<file path="config.mk">
export PLATFORM = ihp-sg13g2
export DESIGN_NAME = rmb_rr_arbiter
export DESIGN_NICKNAME = d
export VERILOG_FILES = /design/src/rtl/rmb_rr_arbiter.sv
export SDC_FILE = /design/constraint.sdc
export NUM_CORES = 1
export LEC_CHECK = 0
export ABC_CLOCK_PERIOD_IN_PS = 1100
export BUFFER_PORTS_ARGS = -buffer_cell sg13g2_buf_2
export CORE_AREA = 17 17 80 83
export DETAILED_ROUTE_END_ITERATION = 10
export DIE_AREA = 0 0 97 100
export GPL_TIMING_DRIVEN = 0
export SLEW_MARGIN = 25
export SYNTH_ARGS = -nofsm -noshare
export SYNTH_HDL_FRONTEND = slang
export SYNTH_SLANG_ARGS = --single-unit
</file>
<file path="constraint.sdc">
create_clock -name clk -period 1.1 [get_ports clk]
set_input_delay 0.11 -clock clk [delete_from_list [all_inputs] [get_ports clk]]
set_output_delay 0.11 -clock clk [all_outputs]
set_load 0.01 [all_outputs]
</file>
<file path="src/rtl/rmb_rr_arbiter.sv">
// Round-robin arbiter: shares one downstream resource between NUM_REQ requesters, rightmost-set-bit isolate pick.
// Latency: req -> gnt 1 cycle; completion (done) -> IDLE with one bubble, so >= 3 cycles per transaction.
// Backpressure: grant offered with gnt_valid until res_ready; held through HOLD until done (or timeout).
// Optional feature: define RMB_ARB_TIMEOUT_EN to force release after TIMEOUT HOLD cycles without done.
module rmb_rr_arbiter #(
  parameter int NUM_REQ = 4,
  parameter int TIMEOUT = 16,
  localparam int IDX_W  = (NUM_REQ > 1) ? $clog2(NUM_REQ) : 1
) (
  input  logic               clk,
  input  logic               rst_n,
  input  logic [NUM_REQ-1:0] req,
  output logic [NUM_REQ-1:0] gnt,
  output logic [IDX_W-1:0]   gnt_idx,
  output logic               gnt_valid,
  input  logic               res_ready,
  input  logic               done,
  output logic               busy,
  output logic               timeout
);

  typedef enum logic [1:0] {
    S_IDLE  = 2'd0,
    S_GRANT = 2'd1,
    S_HOLD  = 2'd2
  } state_t;

  // The pointer starts on the top requester so the very first pick wraps to the lowest request.
  localparam logic [IDX_W-1:0]   PTR_RST = IDX_W'(NUM_REQ - 1);
  localparam logic [NUM_REQ-1:0] ONE_V   = {{(NUM_REQ-1){1'b0}}, 1'b1};

  state_t               state_q;
  logic [IDX_W-1:0]     ptr_q;
  logic [NUM_REQ-1:0]   gnt_q;
  logic [IDX_W-1:0]     gnt_idx_q;
  logic                 gnt_valid_q;
  logic                 busy_q;

  logic [NUM_REQ-1:0]   mask_d;
  logic [NUM_REQ-1:0]   masked_d;
  logic [NUM_REQ-1:0]   pick_d;
  logic [NUM_REQ-1:0]   win_oh_d;
  logic [IDX_W-1:0]     win_idx_d;
  logic                 gnt_req_live_d;

`ifdef RMB_ARB_TIMEOUT_EN
  // Counter runs 0..TIMEOUT-1 over the HOLD cycles; reaching the last value without done expires.
  localparam int               CNT_W    = (TIMEOUT > 2) ? $clog2(TIMEOUT) : 1;
  localparam logic [CNT_W-1:0] CNT_LAST = CNT_W'(TIMEOUT - 1);
  localparam logic [CNT_W-1:0] CNT_ONE  = CNT_W'(1);

  logic [CNT_W-1:0] hold_cnt_q;
  logic             timeout_q;
`endif

  // Winner selection: requests strictly above the pointer first, otherwise wrap to the lowest request.
  always_comb begin
    mask_d = '0;
    for (int i = 0; i < NUM_REQ; i++) begin
      mask_d[i] = (i > int'(ptr_q));
    end
    masked_d = req & mask_d;
    pick_d   = (masked_d != '0) ? masked_d : req;
    // Isolate the lowest set bit; subtraction wraps mod 2^NUM_REQ so pick_d==0 yields 0.
    win_oh_d = pick_d & ~(pick_d - ONE_V);
    win_idx_d = '0;
    for (int i = 0; i < NUM_REQ; i++) begin
      if (win_oh_d[i]) begin
        win_idx_d = IDX_W'(i);
      end
    end
  end

  // True while the currently granted requester still holds its request line.
  always_comb begin
    gnt_req_live_d = |(req & gnt_q);
  end

  // Arbitration FSM; every output is a register updated here.
  always_ff @(posedge clk or negedge rst_n) begin
    if (!rst_n) begin
      state_q     <= S_IDLE;
      ptr_q       <= PTR_RST;
      gnt_q       <= '0;
      gnt_idx_q   <= '0;
      gnt_valid_q <= 1'b0;
      busy_q      <= 1'b0;
`ifdef RMB_ARB_TIMEOUT_EN
      hold_cnt_q  <= '0;
      timeout_q   <= 1'b0;
`endif
    end else begin
`ifdef RMB_ARB_TIMEOUT_EN
      // The timeout flag is a single-cycle pulse.
      timeout_q <= 1'b0;
`endif
      unique case (state_q)
        S_IDLE: begin
          if (|req) begin
            gnt_q       <= win_oh_d;
            gnt_idx_q   <= win_idx_d;
            gnt_valid_q <= 1'b1;
            busy_q      <= 1'b1;
            state_q     <= S_GRANT;
          end
        end

        S_GRANT: begin
          // Acceptance beats a same-cycle request drop.
          if (res_ready) begin
            gnt_valid_q <= 1'b0;
            state_q     <= S_HOLD;
`ifdef RMB_ARB_TIMEOUT_EN
            hold_cnt_q  <= '0;
`endif
          end else if (!gnt_req_live_d) begin
            // Requester withdrew before acceptance: release without moving the pointer.
            gnt_q       <= '0;
            gnt_idx_q   <= '0;
            gnt_valid_q <= 1'b0;
            busy_q      <= 1'b0;
            state_q     <= S_IDLE;
          end
        end

        S_HOLD: begin
          if (done) begin
            ptr_q       <= gnt_idx_q;
            gnt_q       <= '0;
            gnt_idx_q   <= '0;
            busy_q      <= 1'b0;
            state_q     <= S_IDLE;
          end
`ifdef RMB_ARB_TIMEOUT_EN
          else if (hold_cnt_q == CNT_LAST) begin
            // Forced release still advances the pointer so a stuck owner cannot starve others.
            ptr_q       <= gnt_idx_q;
            gnt_q       <= '0;
            gnt_idx_q   <= '0;
            busy_q      <= 1'b0;
            timeout_q   <= 1'b1;
            state_q     <= S_IDLE;
          end else begin
            hold_cnt_q  <= hold_cnt_q + CNT_ONE;
          end
`endif
        end

        default: begin
          state_q <= S_IDLE;
        end
      endcase
    end
  end

  assign gnt       = gnt_q;
  assign gnt_idx   = gnt_idx_q;
  assign gnt_valid = gnt_valid_q;
  assign busy      = busy_q;
`ifdef RMB_ARB_TIMEOUT_EN
  assign timeout   = timeout_q;
`else
  assign timeout   = 1'b0;
`endif

  // Parameter legality.
  a_params_legal: assert property (@(posedge clk) (NUM_REQ >= 2) && (TIMEOUT >= 2));

  // Grant is never more than one requester.
  a_gnt_onehot0: assert property (@(posedge clk) disable iff (!rst_n) $onehot0(gnt_q));

  // gnt_idx names the granted bit whenever a grant is out.
  a_idx_match: assert property (@(posedge clk) disable iff (!rst_n)
    (gnt_q == '0) || gnt_q[gnt_idx_q]);

  // busy tracks exactly whether a grant is outstanding.
  a_busy_gnt: assert property (@(posedge clk) disable iff (!rst_n) busy_q == (gnt_q != '0));

  // An offered grant implies the arbiter is busy.
  a_vld_busy: assert property (@(posedge clk) disable iff (!rst_n) !gnt_valid_q || busy_q);

endmodule
</file>
# Word level (Yosys, flattened, before mapping)
# Cells that the tools add are included.
# word_totals
ff_bits,12
latch_bits,0
ramBits,0
rom_bits,0
in_bits,8
output_inout_bits,9
word_cells,55
memories,0
# op_classes
add_sub_neg,1
multipliers,0
div_mod_pow,0
magnitude_cmp,3
eq_ne,7
shift,0
mux,24
bitwise,4
reduce_logical,10
# op_table
op,n
$mux W4,5
$mux W2,8
$and A4 B4 Y4,3
$pmux W2 S3,2
$pmux W4 S3,1
$ne A2 B2 Y1 const B,4
$reduce_or A4 Y1,2
$mux W1,6
$reduce_and A3 Y1,2
$reduce_and A5 Y1,1
$gt A2 B2 Y1 const A,2
$not A4 Y4,1
$reduce_bool A4 Y1,1
$sub A4 B1 Y4 const B,1
$ne A3 B3 Y1 const B,1
$pmux W1 S3,1
$reduce_bool A3 Y1,1
$eq A2 B1 Y1 const B,1
$eq A2 B2 Y1 const B,1
$gt A1 B2 Y1 const A,1
$logic_not A2 Y1,1
$pmux W1 S2,1
$reduce_and A2 Y1,1
$reduce_bool A2 Y1,1

# Logic depth before layout (Yosys ltp)
# logic_depth
depth_word,12
ltp_mapped,5
depth_no_buf,5

# Worst setup path before layout
# OpenSTA, ideal clock, no wires.
# synth_timing
kind,register to register
startpoint,register ptr_q[1]
endpoint,"register gnt_idx_q[0], in the netlist gnt_idx[0]"
setup_time_ns,0.122
arrival_time_ns,0.977
t_required_ns,0.978
path_slack_ns,0.001
path_stages_with_launch,6
n_path_buf,0
synth_period_minus_slack_ns,1.099
path_cell_list,dfrbpq_1 > a21o_1 > a221oi_1 > nor4_2 > a21oi_2 > mux2_1
# synth_between
elab_chain_len,12
elab_cells_between_ends,14
cone_classes,1 x add/sub; 3 x order compare; 6 x mux; 3 x bitwise; 1 x reduce/logical
# synth_lines
item,line,text
"start, declared",33,logic [IDX_W-1:0] ptr_q;
"start signal, assigned",128,ptr_q <= gnt_idx_q;
$gt A1 B2 Y1 or $gt A2 B2 Y1 (tied branches),60,mask_d[i] = (i > int'(ptr_q));
$and A4 B4 Y4 (*),62,masked_d = req & mask_d;
$reduce_bool A4 Y1,63,pick_d = (masked_d != '0) ? masked_d : req;
$mux W4 (*),63,
$sub A4 B1 Y4,65,win_oh_d = pick_d & ~(pick_d - ONE_V);
$not A4 Y4,65,
$and A4 B4 Y4 (*),65,
$mux W1,68,if (win_oh_d[i]) begin
$mux W2,68,
$mux W2 (*),68,
$mux W2 (*),99,if (|req) begin
$pmux W2 S3 (*),97,unique case (state_q)
"end signal, assigned",101,gnt_idx_q <= win_idx_d;
"end, declared",35,logic [IDX_W-1:0] gnt_idx_q;
# Every way passes the cells marked *; elsewhere a longest branch is shown, timed or not. The select of a mux whose other input is x is not followed.
# A chain may end at the register's enable or synchronous reset.

# Worst setup path after layout
# layout_timing
startpoint,register ptr_q[1]
endpoint,"register gnt_q[0], in the netlist gnt[0]"
# layout_between
elab_chain_len,9
elab_cells_between_ends,11
cone_classes,1 x add/sub; 3 x order compare; 3 x mux; 3 x bitwise; 1 x reduce/logical
# layout_lines
item,line,text
$gt A1 B2 Y1 or $gt A2 B2 Y1 (tied branches),60,
$and A4 B4 Y4 (*),62,
$reduce_bool A4 Y1 (*),63,
$mux W4 (*),63,
$sub A4 B1 Y4,65,
$not A4 Y4,65,
$and A4 B4 Y4 (*),65,
$mux W4 (*),99,
$pmux W4 S3 (*),97,
"end signal, assigned",100,gnt_q <= win_oh_d;
"end, declared",34,logic [NUM_REQ-1:0] gnt_q;
# Marked as above.

==> impl_metrics.yaml <==
run_status:
  status: "complete, but fails checks"
  violations: "negative setup slack"
timing:
  slew_violations: 0
  period_minus_slack_ns: 1.12
  drv_fanout: 0
  clock_skew_ns: 0.00257
  slew_headroom_pct: 90.4
  timing.fmax_mhz: 889
  setup_slack_ns: -0.0248
  rsz0062_at_grt: "true"
  finalSetupTns_ns: -0.0942
  period_share_pct: 102
  final-setup-viol-count: 5
  finalHoldViolations: 0
  tightestPinTransition_ns: 0.240
global_routing:
  use_metal3_pct: 5.66
  grtUsagemetal4_pct: 0
  grt_max_degree: 9
  grt_pass1_wl_um: 3920
  grtUsageTotal_pct: 3.78
  antenna_found_initial: 0
  metal2_usage_pct: 10.1
  grt_pass1_vias: 623
  gr-total-overflow: 0
  busiest_layer: "Metal2"
critical_path:
  worstSetupEndpointType: "flip-flop"
  slowest_stage: "dfrbpq_2"
  worstPathArrival_ns: 1.19
  regToRegStartpoint: "ptr_q[1]"
  path_cells: "a21o_1 > a221oi_1 > nor4_2 > a21oi_2 > mux2_1"
  required_ns: 1.16
  critPathLaunchType: "flip-flop"
  path_buf_inv: 0
  timing.rr.end: "gnt[0]"
  worstPathMaxFanout: 7
  critical_path_class: "reg -> reg"
  rrSetupSlack_ns: -0.02
  critPathTopFamily: "compound AO/OA/AOI/OAI gates"
  ff2ff_path_depth: 5
  crit_path_max_incr_delay_ns: 0.21
drt:
  routed_via_density: 5.90
  antenna_left: 0
  wl_per_cell_um: 24.0
  drtPass1Iterations: 4
  vias: 620
  remaining_drc_errors: 0
  drt_iter0_drc: 59
  wl_um: 2520
clocking:
  clock_latency_ns: 0.17
  max-clock-path-buffers: 2
  cts.clk_slew.worst_paths_ns: 0.07
  cts_inserted_buffers: 3
  cts_tree: "done"
  htree_levels: 1
  tritoncts_num_sinks: 12
  clock-root-buffer: "buf_2"
logic_synthesis:
  yosys.area.top_type: "dfrbpq_1"
  ys_ff_latch: 12
  synth.area.top_cells: "dfrbpq_1 49%, mux2_1 7.5%, o21ai_1 6.0%"
  post_synth_num_cell_types: 25
  post_synth_instance_area_mm2: 0.00120
  synth_seq_area_share_pct: 48.9
  yosysWarnings: 1
  syn_avg_cell_area_um2: 17.2
  synth_nets: 78
  synthCells: 70
  synthDominantCellAreaShare_pct: 48.9
place:
  place_ws_ns: -0.204
  gp_congestion: 0.455
  port_buffers: 15
  dp.final_hpwl_um: 1790
job:
  maxCapViolations: 0
floorplan:
  core.rowCount: 16
  n_tap_cell: 0
  die_h_um: 100
  floorplan.initialDensity_pct: 31.9
  io_pins: 17
  coreArea_mm2: 0.00377
  dieArea_mm2: 0.00970
  die_w_um: 97
final_layout:
  layout_common_cells: "19 x buf_2, 16 x buf_1, 9 x dfrbpq_1"
  drive_gt1_share_pct: 27.6
  fill_cells: 247
  layout.nets: 115
  final_util_pct: 40.2
  area_growth_pct: 26.2
  mostFrequentLayoutCell: "buf_2"
  multi_input_area_um2: 550
  regArea_um2: 593
  n_antenna_cell: 0
worst_hold_path:
  min_to: "state_q[1]"
  hold_depth: 3
  hold_path_class: "in -> reg"
  min-delay-start: "res_ready"
pwr:
  power_density_mw_per_mm2: 1250
  vdd_drop_max_uv: 4000
  leakage_nw: 148
==> cells by family after synthesis <==
kind of cell              synth area share (%)
xor gates and xnor gates                  1.21
AOI/OAI and AO/OA                         14.2
muxes                                     7.54
buffers and inverters                     5.28
and+or+nand+nor                           22.3
other                                    0.603
DFF                                       48.9
==> worst register-to-register path, stage delays in order, from the launching register on <==
cell and delay, ns:
dfrbpq_2 0.21, a21o_1 0.13, a221oi_1 0.19, nor4_2 0.08, a21oi_2 0.20, mux2_1 0.21
==> Yosys cell counts <==
master,number
a21o_1,1
a21oi_1,1
a21oi_2,1
a221oi_1,2
a22oi_1,3
and2_1,3
and3_1,2
buf_1,1
buf_8,1
dfrbpq_1,12
inv_1,6
mux2_1,5
nand2_1,3
nand2b_1,3
nand3_1,2
nand3b_1,3
nor2_1,2
nor2b_1,1
nor3_1,4
nor4_2,1
o21ai_1,8
or2_1,2
or2_2,1
tielo,1
xor2_1,1
==> stage by stage <==
step	std cells	hold WS [ns]	area (µm²)	total power, mW
4_1_cts	99	0.117	1460	1.83
5_1_grt	105	0.122	1520	2.03
6_report	105	0.123	1520	1.90
3_3_place_gp	85	0.279	1340	1.59
3_5_place_dp	88	0.286	1360	1.62
2_1_floorplan	70	0.207	1200	1.42
==> final cells by class <==
cell class	count	area share [%]
inverters	6	2.15
multi-input cells	49	36.2
repair buffers	32	18.3
clock buffers	3	1.79
tie cells	1	0.478
flip-flops and latches	12	39.1
plain buffers	2	2.03
==> how the worst max path moves through the flow <==
stage | depth (start not counted) | endpoint | slack [ns] | start
after floorplan | 5 | gnt_idx[0] | 0.0009 | ptr_q[1]
after global placement | 6 | gnt_idx[0] | -0.18 | req[3]
after detailed placement | 6 | gnt[0] | -0.20 | req[3]
after CTS | 5 | gnt_idx[0] | -0.03 | ptr_q[1]
after global routing | 7 | gnt[3] | -0.09 | ptr_q[1]
final | 5 | gnt[0] | -0.02 | ptr_q[1]
==> layer usage <==
layer	share of wire, %	routed length (µm)
Metal3	41	1040
Metal2	55	1380
Metal4	3.8	95
Metal5	0	0
==> report_power, final <==
part	internal, mW	switching, mW
Sequential	0.856	0.0949
Clock	0.0548	0.0922
Combinational	0.443	0.362
Total	1.35	0.549
==> registers in the layout (all words and copies together), names as in the netlist <==
register,flops
ptr_q,2
gnt_valid,1
gnt_idx,2
gnt,4
busy,1
state_q,2
==> what timing repair did <==
item,in CTS,in global routing
pin swaps,4,6
resized for setup,3,5
setup buffers,8,6
hold buffers,0,0
setup endpoints to repair,7,8
No activity file was read; power rests on OpenSTA's default activity.
